===== config.mk =====
export PLATFORM = asap7
export DESIGN_NAME = layer_op_sequencer
export DESIGN_NICKNAME = d
export VERILOG_FILES = /design/src/rtl/layer_op_sequencer_pkg.sv /design/src/rtl/layer_op_sequencer_act.sv /design/src/rtl/layer_op_sequencer.sv
export SDC_FILE = /design/constraint.sdc
export NUM_CORES = 1
export LEC_CHECK = 0
export ABC_AREA = 0
export BUFFER_PORTS_ARGS = -buffer_cell BUFx2_ASAP7_75t_R
export CAP_MARGIN = 30
export CELL_PAD_IN_SITES_DETAIL_PLACEMENT = 0
export CELL_PAD_IN_SITES_GLOBAL_PLACEMENT = 2
export CORE_MARGIN = 2.5
export CORE_UTILIZATION = 37
export CORNER = BC
export CTS_BUF_LIST = BUFx4_ASAP7_75t_R BUFx8_ASAP7_75t_R
export CTS_CLUSTER_DIAMETER = 8
export DETAILED_ROUTE_END_ITERATION = 6
export GPL_ROUTABILITY_DRIVEN = 0
export PLACE_DENSITY = 0.78
export RECOVER_POWER = 25
export SKIP_CTS_REPAIR_TIMING = 1
export SLEW_MARGIN = 20
export SYNTH_ARGS = -nofsm -noshare
export SYNTH_HDL_FRONTEND = slang
export SYNTH_SLANG_ARGS = --single-unit

===== constraint.sdc =====
# times in ps, capacitances in fF
create_clock -name clk -period 740 [get_ports clk]
set_input_delay 74 -clock clk [delete_from_list [all_inputs] [get_ports clk]]
set_output_delay 74 -clock clk [all_outputs]
set_load 2 [all_outputs]

===== src/rtl/layer_op_sequencer_pkg.sv =====
// Shared types and constants for the layer operation sequencer.
// Q8.8 fixed point: ONE is 1.0, SAT_MAX/SAT_MIN bound the 16-bit result.
package layer_op_sequencer_pkg;

   typedef enum logic [2:0] {
      IDLE,
      ISSUE,
      DRAIN,
      ACT,
      WRITE
   } opState_t;

   typedef enum logic [1:0] {
      ACT_IDENTITY = 2'b00,
      ACT_RELU     = 2'b01,
      ACT_CLAMP    = 2'b10,
      ACT_STEP     = 2'b11
   } actFunc_t;

   localparam logic [15:0] ONE     = 16'h0100;
   localparam logic [15:0] SAT_MAX = 16'h7FFF;
   localparam logic [15:0] SAT_MIN = 16'h8000;

endpackage


===== src/rtl/layer_op_sequencer_act.sv =====
// Combinational activation: rescale the Q8.8 accumulator, saturate to
// 16 bits and apply the selected activation function.
module act_unit
   import layer_op_sequencer_pkg::*;
#(
   parameter int unsigned dataW    = 16,
   parameter int unsigned accW     = 40,
   parameter int unsigned fracBits = 8
) (
   input  logic [accW-1:0]  acc,
   input  logic [1:0]       actFuncSel,
   output logic [dataW-1:0] result
);

   localparam logic signed [accW-1:0] SAT_MAX_W = accW'(signed'(SAT_MAX));
   localparam logic signed [accW-1:0] SAT_MIN_W = accW'(signed'(SAT_MIN));

   logic signed [accW-1:0] shifted;
   logic [dataW-1:0]       rSat;

   always_comb begin
      shifted = $signed(acc) >>> fracBits;
      if (shifted > SAT_MAX_W) begin
         rSat = SAT_MAX;
      end else if (shifted < SAT_MIN_W) begin
         rSat = SAT_MIN;
      end else begin
         rSat = shifted[dataW-1:0];
      end
   end

   // rSat sign bit decides every non-identity case; clamp upper bound is 1.0
   always_comb begin
      result = rSat;
      case (actFunc_t'(actFuncSel))
         ACT_IDENTITY: result = rSat;
         ACT_RELU:     result = rSat[dataW-1] ? '0 : rSat;
         ACT_CLAMP:    result = rSat[dataW-1] ? '0 : ((rSat > ONE) ? ONE : rSat);
         ACT_STEP:     result = rSat[dataW-1] ? '0 : ONE;
         default:      result = rSat;
      endcase
   end

endmodule


===== src/rtl/layer_op_sequencer.sv =====
// Computes one neuron output: streams numOps layer/weight pairs from the
// cache banks, multiply-accumulates in Q8.8, activates and writes the result.
module layer_op_sequencer
   import layer_op_sequencer_pkg::*;
#(
   parameter int unsigned dataW    = 16,
   parameter int unsigned accW     = 40,
   parameter int unsigned fracBits = 8,
   parameter int unsigned readLat  = 1
) (
   input  logic             clk,
   input  logic             rstN,
   input  logic             beginOp,
   output logic             readyForNextOp,
   input  logic [15:0]      offset,
   input  logic [15:0]      dest,
   input  logic [15:0]      numOps,
   input  logic [1:0]       actFuncSel,
   input  logic             writeReverse,
   output logic [15:0]      layerRdAddr,
   output logic [15:0]      weightRdAddr,
   input  logic [dataW-1:0] layerRdData,
   input  logic [dataW-1:0] weightRdData,
   output logic             rdBankSel,
   output logic [15:0]      wrAddr,
   output logic [dataW-1:0] wrData,
   output logic             wrEn,
   output logic             busy
);

   localparam logic [readLat-1:0] LAST_STAGE = readLat'(1) << (readLat - 1);

   opState_t         state;
   logic [15:0]      offsetL;
   logic [15:0]      destL;
   logic [15:0]      numOpsL;
   logic [1:0]       actSelL;
   logic [15:0]      idx;
   logic [readLat-1:0] validPipe;
   logic [accW-1:0]  acc;

   logic signed [2*dataW-1:0] product;
   logic [accW-1:0]           productExt;
   logic [dataW-1:0]          actResult;

   assign product = $signed({{dataW{layerRdData[dataW-1]}}, layerRdData}) *
                    $signed({{dataW{weightRdData[dataW-1]}}, weightRdData});
   assign productExt = {{(accW-2*dataW){product[2*dataW-1]}}, product};

   act_unit #(
      .dataW    (dataW),
      .accW     (accW),
      .fracBits (fracBits)
   ) uAct (
      .acc        (acc),
      .actFuncSel (actSelL),
      .result     (actResult)
   );

   // validPipe tracks which issued addresses have data arriving this cycle;
   // readyForNextOp drops on the accepting edge and rises one cycle after
   // returning to IDLE, so it gates acceptance rather than the state alone.
   always_ff @(posedge clk or negedge rstN) begin
      if (!rstN) begin
         state          <= IDLE;
         offsetL        <= '0;
         destL          <= '0;
         numOpsL        <= '0;
         actSelL        <= '0;
         rdBankSel      <= 1'b0;
         idx            <= '0;
         validPipe      <= '0;
         acc            <= '0;
         layerRdAddr    <= '0;
         weightRdAddr   <= '0;
         wrAddr         <= '0;
         wrData         <= '0;
         wrEn           <= 1'b0;
         busy           <= 1'b0;
         readyForNextOp <= 1'b1;
      end else begin
         wrEn      <= 1'b0;
         validPipe <= (validPipe << 1) | readLat'(state == ISSUE);
         if (validPipe[readLat-1]) begin
            acc <= acc + productExt;
         end

         case (state)
            IDLE: begin
               if (beginOp && readyForNextOp) begin
                  offsetL        <= offset;
                  destL          <= dest;
                  numOpsL        <= numOps;
                  actSelL        <= actFuncSel;
                  rdBankSel      <= writeReverse;
                  idx            <= '0;
                  acc            <= '0;
                  busy           <= 1'b1;
                  readyForNextOp <= 1'b0;
                  state          <= (numOps == '0) ? ACT : ISSUE;
               end else begin
                  busy           <= 1'b0;
                  readyForNextOp <= 1'b1;
               end
            end
            ISSUE: begin
               layerRdAddr  <= offsetL + idx;
               weightRdAddr <= idx;
               idx          <= idx + 16'd1;
               if (idx == numOpsL - 16'd1) begin
                  state <= DRAIN;
               end
            end
            DRAIN: begin
               if ((validPipe & ~LAST_STAGE) == '0) begin
                  state <= ACT;
               end
            end
            ACT: begin
               wrData <= actResult;
               wrAddr <= destL;
               state  <= WRITE;
            end
            WRITE: begin
               wrEn  <= 1'b1;
               state <= IDLE;
            end
            default: state <= IDLE;
         endcase
      end
   end

endmodule


# Word-level counts from Yosys, hierarchy flattened
# Cells that the tools add are included.
dict set report totals {
  elab_cells 61
  out_inout_bits 68
  ff_bits 178
}
dict set report op_classes {
  add_sub_neg 4
  reduce_logical 8
  magnitude_cmp 3
  mux 19
  n_eq_ne 10
  multipliers 1
}
# op n
set op_table {}
lappend op_table {{2-to-1 mux 40 bit} 3}
lappend op_table {{2-to-1 mux 16 bit} 4}
lappend op_table {{case mux 16 bit (4 select lines)} 1}
lappend op_table {{adder 40 bit} 1}
lappend op_table {{greater-than comparator 32 x 16 -> 1 bit, second input constant} 1}
lappend op_table {{< comparator 32 x 16 -> 1 bit, second input constant} 1}
lappend op_table {{multiplier 16 x 16 -> 32 bit} 1}
lappend op_table {{case mux 16 bit (2 select lines)} 1}
lappend op_table {{2-to-1 mux 15 bit} 2}
lappend op_table {{adder 16 x 1 -> 16 bit, second input constant} 1}
lappend op_table {{adder 16 bit} 1}
lappend op_table {{== test 16 bit} 1}
lappend op_table {{greater-than comparator 16 x 9 -> 1 bit, second input constant} 1}
lappend op_table {{zero test 16 bit} 1}
lappend op_table {{subtractor 16 x 1 -> 16 bit, second input constant} 1}
lappend op_table {{case mux 3 bit (4 select lines)} 1}
lappend op_table {{2-to-1 mux 9 bit} 1}
lappend op_table {{== test 3 x 2 -> 1 bit, second input constant} 2}
lappend op_table {{2-to-1 mux 3 bit} 2}
lappend op_table {{AND reduction 2 bit} 3}
lappend op_table {{== test 2 bit, second input constant} 2}
lappend op_table {{== test 3 x 1 -> 1 bit, second input constant} 1}
lappend op_table {{== test 3 bit, second input constant} 1}
lappend op_table {{zero test 3 bit} 1}
lappend op_table {{8 further kinds} 10}

# Longest topological paths before layout
# Gate-level depths: netlist of the first run.
dict set report depth {
  depth_word 7
  depth_mapped 34
  depth_no_buf 31
}

# By module
# Synthesis of the first run repeated with hierarchy kept, for this count alone.
dict set report unflattened {
  hier_cells 2747
  hier_area_um2 329.523
}
# module cells_per_inst seq_area_each_um2 area_each_um2 instances
set by_module_without_submodules {}
lappend by_module_without_submodules {layer_op_sequencer 2690 67.476 323.807 1}
lappend by_module_without_submodules {act_unit 57 0.000 5.715 1}

# Least setup slack after synthesis of the first run
# OpenSTA, ideal clock, no wires.
dict set report synth_path {
  path_type {input to register}
  from {input weightRdData[2]}
  to {register acc[33]}
  stages 32
  arrival_time_ps 829.0
  slack_ps -103.6
  setup_ps 14.6
  required_ps 725.4
  cell_sequence {BUFx2 > XNOR2x2 > XNOR2x2 > AND2x2 > XOR2x2 > INVx1 > FAx1 > INVx1 > FAx1 > INVx1 > FAx1 > INVx1 > FAx1 > OR2x2 > MAJx2 > MAJx2 > MAJx2 > MAJx2 > MAJx2 > OA21x2 > INVx1 > OA21x2 > OR2x2 > XNOR2x2 > OR5x1 > AO21x1 > AND3x2 > BUFx6f > OR3x1 > AO21x1 > XOR2x2 > AND2x4}
}
dict set report synth_between {
  elab_chain_cells 5
}
# element line
set synth_rtl {}
lappend synth_rtl {{start: declaration} layer_op_sequencer.sv:23} ;# input logic [dataW-1:0] weightRdData,
lappend synth_rtl {{multiplier 16 x 16 -> 32 bit *} layer_op_sequencer.sv:46} ;# assign product = $signed({{dataW{layerRdData[dataW-1]}}, layerRdData}) *
lappend synth_rtl {{adder 40 bit *} layer_op_sequencer.sv:85} ;# acc <= acc + productExt;
lappend synth_rtl {{2-to-1 mux 40 bit *} layer_op_sequencer.sv:84} ;# if (validPipe[readLat-1]) begin
lappend synth_rtl {{2-to-1 mux 40 bit} layer_op_sequencer.sv:90} ;# if (beginOp && readyForNextOp) begin
lappend synth_rtl {{2-to-1 mux 40 bit *} layer_op_sequencer.sv:88} ;# case (state)
lappend synth_rtl {{end signal: assignment} layer_op_sequencer.sv:85}
lappend synth_rtl {{end: declaration} layer_op_sequencer.sv:40} ;# logic [accW-1:0] acc;
# Every way passes the cells marked *; elsewhere a longest branch is shown, timed or not.
# A chain may end at the register's enable or synchronous reset.

# Worst setup path after layout of the first run
dict set report layout_path {
  from {input layerRdData[7]}
  to {register acc[32]}
}
dict set report layout_between {
  elab_chain_cells 5
}
# element line
set layout_rtl {}
lappend layout_rtl {{start: declaration} layer_op_sequencer.sv:22} ;# input logic [dataW-1:0] layerRdData,
lappend layout_rtl {{multiplier 16 x 16 -> 32 bit *} layer_op_sequencer.sv:46}
lappend layout_rtl {{adder 40 bit *} layer_op_sequencer.sv:85}
lappend layout_rtl {{2-to-1 mux 40 bit *} layer_op_sequencer.sv:84}
lappend layout_rtl {{2-to-1 mux 40 bit} layer_op_sequencer.sv:90}
lappend layout_rtl {{2-to-1 mux 40 bit *} layer_op_sequencer.sv:88}
# Marked as above.

==> results of run 1 <==
[cell families after synthesis]
group,count (synthesis)
compound gates,386
xor+xnor,246
fa+ha+maj,323
buf+inv,643
flops,178
other cells,1
simple gates,795
[state kept, by name, indices dropped and copies added, names as in the netlist]
signal / cells
acc: 40
destL: 16
idx: 16
layerRdAddr: 16
numOpsL: 16
offsetL: 16
weightRdAddr: 16
wrAddr: 16
wrData: 16
state: 3
actSelL: 2
busy: 1
rdBankSel: 1
readyForNextOp: 1
validPipe: 1
wrEn: 1
[how the worst min path moves through the flow]
stage,start,end,slack (ps)
final,offset[10],offsetL[10],36
after floorplan,busy,busy,37
after detailed placement,busy,busy,39
after global routing,offset[10],offsetL[10],31
after CTS,offset[10],offsetL[10],31
after global placement,busy,busy,38
[cells in the mapped netlist (2+ instances only)]
cell type / count
AO21x1: 128
OA211x2: 31
AND2x2: 282
AND2x4: 3
BUFx3: 5
NAND3x1: 5
XNOR2x1: 11
FAx1: 237
AO22x1: 8
OAI21x1: 45
NOR2x1: 107
AO31x2: 5
OA22x2: 3
AO32x1: 10
INVx2: 2
AND5x1: 5
AND3x1: 73
AND4x1: 22
BUFx2: 132
OR3x1: 68
AOI21x1: 7
XNOR2x2: 140
INVx1: 502
OAI22x1: 12
MAJx2: 86
OA21x2: 124
XOR2x2: 94
NOR3x1: 6
OR2x2: 86
OR4x1: 19
OR5x1: 8
OA31x2: 5
NAND2x1: 109
DFFASRHQNx1: 178
[through the flow]
step / util (%) / setup slack, ps
floorplan: - / -64.8
global placement: 43.3 / -67.4
detailed placement: 43.3 / -70.5
CTS: 43.9 / -15.1
global route: 44.5 / -24.6
finish: 44.5 / -5.36
[layout make-up]
type | count | area [sq um]
multi-input cells | 1750 | 213
clock inverters | 10 | 0.875
well taps | 266 | 7.76
inverters | 504 | 22.1
clock buffers | 22 | 3.78
fillers | 4408 | 461
repair buffers | 519 | 45.9
flip-flops and latches | 178 | 67.5
tie cells | 178 | 7.79
[layer usage]
metal | track usage (%) | vias up | part of all wire, %
M7 | 0 | - | 0
M6 | 0 | 0 | 0
M1 | - | 8418 | -
M3 | 15.7 | 870 | 52
M5 | 0.980 | 0 | 1.4
M2 | 17.5 | 12900 | 40
M4 | 1.30 | 74 | 6.6
==> metrics.yaml, run 1 <==
crit_path_frequent_cell: "FAx1"
drive_gt1_share_pct: 45.3
grt.total_usage_pct: 7.38
r2r-start: "idx[0]"
synth_comb_area_leader: "simple AND/OR/NAND/NOR gates"
syn_avg_cell_area_sq_um: 0.121
synth_adder_area_share_pct: 19.1
worst-r2r-setup-slack_ps: 254
setup_viol: 4
h-tree-depth: 4
fmax_ghz: 1.34
grt_pass1_vias: 21300
num_vias: 22300
path_clk_slew_ps: 15
synth_top_area_cell: "DFFASRHQNx1"
r2r_cells: 20
synth_top_area_share_pct: 21.6
synth_xor_area_share_pct: 12.7
seq_area_frac_synth_pct: 21.6
dp_hpwl_microns: 6060
initial_core_util_pct: 37.6
worstPathRequired_ps: 776
crit_cells: 32
ys_ff_latch: 178
crit_start: "layerRdData[7]"
num_rows: 106
critPathSlowestCell: "FAx1"
yosysWarnings: 1
rsz0062_at_grt: "true"
dp.cells: 3358
synth_area_sq_um: 312
critical_path_class: "input port to flip-flop"
setup_tns_ps: -10.6
cts_buffers: 17
crit_buf_inv: 8
async_reset_ff_share_pct: 100
die-area_sq_um: 1160
drt-vias-per-instance: 6.50
min_path_cells: 2
synthSimpleGateAreaFrac_pct: 22.9
port_buffers: 153
synth_compound_area_share_pct: 13.3
ys_types: 48
synth_flop_cell: "DFFASRHQNx1"
gr-total-overflow: 0
min_period_over_period_pct: 101
cts_root_buf: "BUFx8"
ctsLongestPathBuffers: 2
endpoint: "acc[32]"
max-cap-violations: 0
status: "complete, but fails checks"
cts_tree: "done"
cp_data_arrival_time_ps: 781
ant_nets: 0
maxSlewHeadroom_pct: 17.2
finClkSkew_ps: 4.28
placed_cell_area_sq_um: 360
finalHoldWorstSlack_ps: 35.7
dr_wl_m4_microns: 470
cp_top_family: "adder cells"
grt_pass1_wl_microns: 11200
io_pins: 154
wl_per_cell_microns: 2.07
synth_cells: 2572
hold_viol_final: 0
final.min_clock_period_ps: 745
core_sq_um: 830
final_area_sq_um: 369
slew_viol_final: 0
final_cells: 3427
cts_sinks: 178
die_w_microns: 34.1
wl_m3_microns: 3660
dr.pass1.iters: 4
route.detailed.drc: 0
layout_common_cells: "INVx1, BUFx3, AND2x2"
r2r-end: "layerRdAddr[15]"
violations: "setup timing"
cp-start-kind: "input port"
nets: 3471
num_antenna_cells: 0
slowest_delay_ps: 40
clk_latency_ps: 51
synth_area_leaders: "DFFASRHQNx1, FAx1, AND2x2, XNOR2x2, INVx1"
hp-class: "input port to flip-flop"
area_growth_syn_to_layout_pct: 18.2
wl_microns: 7100
grt_max_degree: 99
die_h_microns: 34.1
final_common_cell: "INVx1"
worstPathMaxFanout: 6
layout_setup_ws_ps: -5.36
end_kind: "flip-flop"
tightest_slew_ps: 265
wl_m2_microns: 2870
drt_iter0_drc: 475
Power of run 1 is left out: the tool's default activity adds up to more than one toggle a clock period on the data nets, which glitch-free logic cannot reach.
==> run 2, diff against run 1 <==
Settings changed: CELL_PAD_IN_SITES_DETAIL_PLACEMENT 0 to 1, CELL_PAD_IN_SITES_GLOBAL_PLACEMENT 2 to 1, CORE_UTILIZATION 37 to 45.
==> metrics.yaml, run 2 (synthesis results as in run 1) <==
initial_core_util_pct: 45.8
crit_cells: 33
area_growth_syn_to_layout_pct: 16.3
end_kind: "flip-flop"
final.min_clock_period_ps: 755
nets: 3427
cp-start-kind: "input port"
dr.pass1.iters: 4
worstPathRequired_ps: 774
largest_reg_flops: 40
grt_pass1_vias: 22400
r2r-start: "idx[0]"
die-area_sq_um: 982
grt_pass1_wl_microns: 11400
num_rows: 96
tightest_slew_ps: 187
die_w_microns: 31.3
slew_viol_final: 0
slowest_delay_ps: 40
core_sq_um: 682
hold_viol_final: 0
wl_microns: 7200
wl_m2_microns: 2550
crit_buf_inv: 9
drt_iter0_drc: 578
finClkSkew_ps: 4.44
layout_setup_ws_ps: -15.1
rsz0062_at_grt: "true"
endpoint: "acc[32]"
critPathSlowestCell: "FAx1"
cp_data_arrival_time_ps: 789
num_antenna_cells: 0
clk_latency_ps: 51
place_ws_ps: -88.3
worstPathMaxFanout: 5
ant_nets: 0
violations: "setup timing"
dp_hpwl_microns: 6140
grt_max_degree: 121
h-tree-depth: 4
worst-r2r-setup-slack_ps: 250
setup_viol: 11
max-cap-violations: 0
cts_tree: "done"
regMostFlops: "acc"
wl_m3_microns: 3920
r2r_cells: 20
fmax_ghz: 1.32
grt.total_usage_pct: 8.78
final_common_cell: "INVx1"
drt-vias-per-instance: 6.69
crit_start: "weightRdData[6]"
r2r-end: "layerRdAddr[15]"
critical_path_class: "input port to flip-flop"
route.detailed.drc: 0
path_clk_slew_ps: 14
drive_gt1_share_pct: 44.5
gr-total-overflow: 0
status: "complete, but fails checks"
cts_root_buf: "BUFx8"
cts_sinks: 178
min_period_over_period_pct: 102
io_pins: 154
cts_buffers: 17
layout_common_cells: "INVx1, BUFx3, AND2x2"
hp-class: "input port to asynchronous set/reset pin"
dr_wl_m4_microns: 602
num_vias: 22500
wl_per_cell_microns: 2.14
crit_path_frequent_cell: "FAx1"
die_h_microns: 31.3
ctsLongestPathBuffers: 2
port_buffers: 153
maxSlewHeadroom_pct: 41.6
cp_top_family: "adder cells"
-- run 2: cell count changes in the layout (fill, tap and decap cells not counted), sizes merged --
cell / before / now
CKINVDC: 0 / 1
BUF: 541 / 495
-- run 2: worst min-delay path by stage --
stage / slack [ps] / from / end / depth (start not counted)
4_1_cts: 33 / offset[4] / offsetL[4] / 2
3_5_place_dp: 39 / wrData[10] / wrData[10] / 1
6_report: 32 / rstN / weightRdAddr[9] / 1
3_3_place_gp: 38 / wrData[7] / wrData[7] / 1
2_1_floorplan: 37 / busy / busy / 1
5_1_grt: 31 / rstN / weightRdAddr[9] / 1
-- run 2: final cells by class --
cell class / instances / area, sq um
multi-input cells: 1750 / 213
flip-flops and latches: 178 / 67.5
tie cells: 178 / 7.79
well taps: 241 / 7.03
inverters: 504 / 22.2
fillers: 5017 / 319
clock inverters: 11 / 1.15
clock buffers: 20 / 3.43
repair buffers: 475 / 40.9
-- run 2: metrics by stage --
| step | hold WS, ps | setup TNS (ps) | util, % | cells | cell area, sq um |
|---|---|---|---|---|---|
| after floorplan | 37.1 | -659 | - | 2749 | 323 |
| after global placement | 38.5 | -944 | 52.2 | 3303 | 356 |
| after detailed placement | 39.1 | -1429 | 52.2 | 3303 | 356 |
| after CTS | 32.8 | -387 | 52.9 | 3334 | 360 |
| after global routing | 31.3 | -385 | 53.3 | 3357 | 363 |
| final | 32.1 | -116 | 53.3 | 3357 | 363 |
-- run 2: worst register-to-register path, stage delays in order (launching register included) --
cell	delay [ps]
DFFASRHQNx1	64
NOR2x1	25
FAx1	19
INVx1	14
FAx1	20
INVx1	15
FAx1	23
MAJx2	27
MAJx2	23
MAJx2	21
MAJx2	23
MAJx2	22
MAJx2	23
MAJx2	21
MAJx2	23
INVx1	11
FAx1	20
MAJx2	27
MAJx2	20
XNOR2x2	21
OA21x2	14
-- run 2: metal layers --
layer,GRT usage [%],share of wire [%]
M7,0,0
M6,0,0
M5,1.27,1.7
M4,2.01,8.4
M3,20.0,54
M2,18.9,35
Power of run 2 is left out for the same reason.
==> run 3, diff against run 2 <==
Settings changed: RECOVER_POWER 25 to default, SETUP_SLACK_MARGIN from default to 10.0.
==> metrics.yaml, run 3 (synthesis results as in run 1) <==
end_kind: "flip-flop"
violations: "setup timing"
die_w_microns: 31.3
route.detailed.drc: 0
grt.total_usage_pct: 8.76
cts_root_buf: "BUFx8"
grt_pass1_vias: 22500
slowest_delay_ps: 43
dp.cells: 3317
drt-vias-per-instance: 6.63
final_common_cell: "INVx1"
finalHoldWorstSlack_ps: 31.7
io_pins: 154
initial_core_util_pct: 45.8
status: "complete, but fails checks"
dr_wl_m4_microns: 529
critical_path_class: "input port to flip-flop"
clk_latency_ps: 56
layout_setup_ws_ps: -7.66
dp_hpwl_microns: 6110
cts_tree: "done"
crit_start: "layerRdData[12]"
critPathSlowestCell: "FAx1"
drt_iter0_drc: 478
worstPathMaxFanout: 4
placed_cell_area_sq_um: 358
num_vias: 22400
r2r-start: "idx[0]"
worstPathRequired_ps: 777
min_period_over_period_pct: 101
largest_reg_flops: 40
ctsLongestPathBuffers: 2
finClkSkew_ps: 11.2
slew_viol_final: 0
cts_buffers: 17
area_growth_syn_to_layout_pct: 18.0
hp-start: "offset[6]"
max-cap-violations: 0
layout_common_cells: "INVx1, BUFx3, AND2x2"
core_sq_um: 682
die_h_microns: 31.3
cp_data_arrival_time_ps: 785
num_antenna_cells: 0
grt_pass1_wl_microns: 11400
hp-class: "input port to flip-flop"
postLayoutCoreUtil_pct: 54.1
wl_m2_microns: 2640
wl_microns: 7130
final_cells: 3381
final_area_sq_um: 369
cts_sinks: 178
rsz0062_at_grt: "true"
final.min_clock_period_ps: 748
fmax_ghz: 1.34
port_buffers: 153
setup_viol: 7
num_rows: 96
hold_viol_final: 0
ant_nets: 0
crit_buf_inv: 9
grt_max_degree: 110
dr.pass1.iters: 4
nets: 3450
tightest_slew_ps: 226
h-tree-depth: 4
cp-start-kind: "input port"
path_clk_slew_ps: 16
maxSlewHeadroom_pct: 29.3
die-area_sq_um: 982
cp_top_family: "adder cells"
regMostFlops: "acc"
wl_m3_microns: 3850
drive_gt1_share_pct: 44.9
crit_path_frequent_cell: "FAx1"
gr-total-overflow: 0
wl_per_cell_microns: 2.11
-- run 3: cell types whose count changed in the layout (fill, tap and decap cells not counted), moves of 2 or more --
| cell | change |
|---|---|
| BUFx3 | +20 |
| BUFx2 | -15 |
| BUFx6f | +12 |
| AND2x2 | -5 |
| AND2x4 | +5 |
| INVx5 | +5 |
| CKINVDCx6p67 | +3 |
| CKINVDCx8 | +3 |
| INVx2 | -3 |
| INVx4 | -3 |
| BUFx12 | +2 |
| BUFx4f | +2 |
| BUFx8 | -2 |
| INVx3 | -2 |
-- run 3: worst register-to-register path: cells and delay by family, from the launching register on --
kind / cells / stage delay, ps
AO/OA/AOI/OAI: 1 / 15
XOR/XNOR: 1 / 20
adder cells (fa/ha/maj): 14 / 311
buffers and inverters: 3 / 41
flip-flops: 1 / 65
AND/OR/NAND/NOR: 1 / 25
-- run 3: stage by stage --
step | setup slack (ps) | TNS [ps]
2_1_floorplan | -64.8 | -659
3_3_place_gp | -62.6 | -937
3_5_place_dp | -78.4 | -1257
4_1_cts | -25.9 | -264
5_1_grt | -31.4 | -293
6_report | -7.66 | -25.1
-- run 3: path summary, 6_finish.rpt --
kind | end | slack, ps | depth (start not counted)
max | acc[33] | -8 | 33
min | offsetL[6] | 32 | 2
max reg2reg | layerRdAddr[15] | 250 | 20
min reg2reg | wrData[11] | 39 | 1
max in group asynchronous | readyForNextOp | 533 | 2
min in group asynchronous | layerRdAddr[9] | 50 | 1
-- run 3: layer usage --
layer  vias to the layer above  global-route usage, %  part of all wire (%)
M1                        8369                      -                     -
M2                       13000                   19.9                    37
M3                         976                   19.7                    54
M4                          76                   1.28                   7.4
M5                           0                   1.15                   1.4
M6                           0                      0                     0
M7                           -                      0                     0
-- run 3: layout make-up --
cell class                      instances  area, sq um
Fill cell                            5005          313
Multi-Input combinational cell       1750          214
Sequential cell                       178         67.5
Timing Repair Buffer                  498         44.4
Inverter                              504         22.1
Tie cell                              178         7.79
Tap cell                              241         7.03
Clock inverter                         15         3.18
Clock buffer                           17         2.97
Power of run 3 is left out for the same reason.
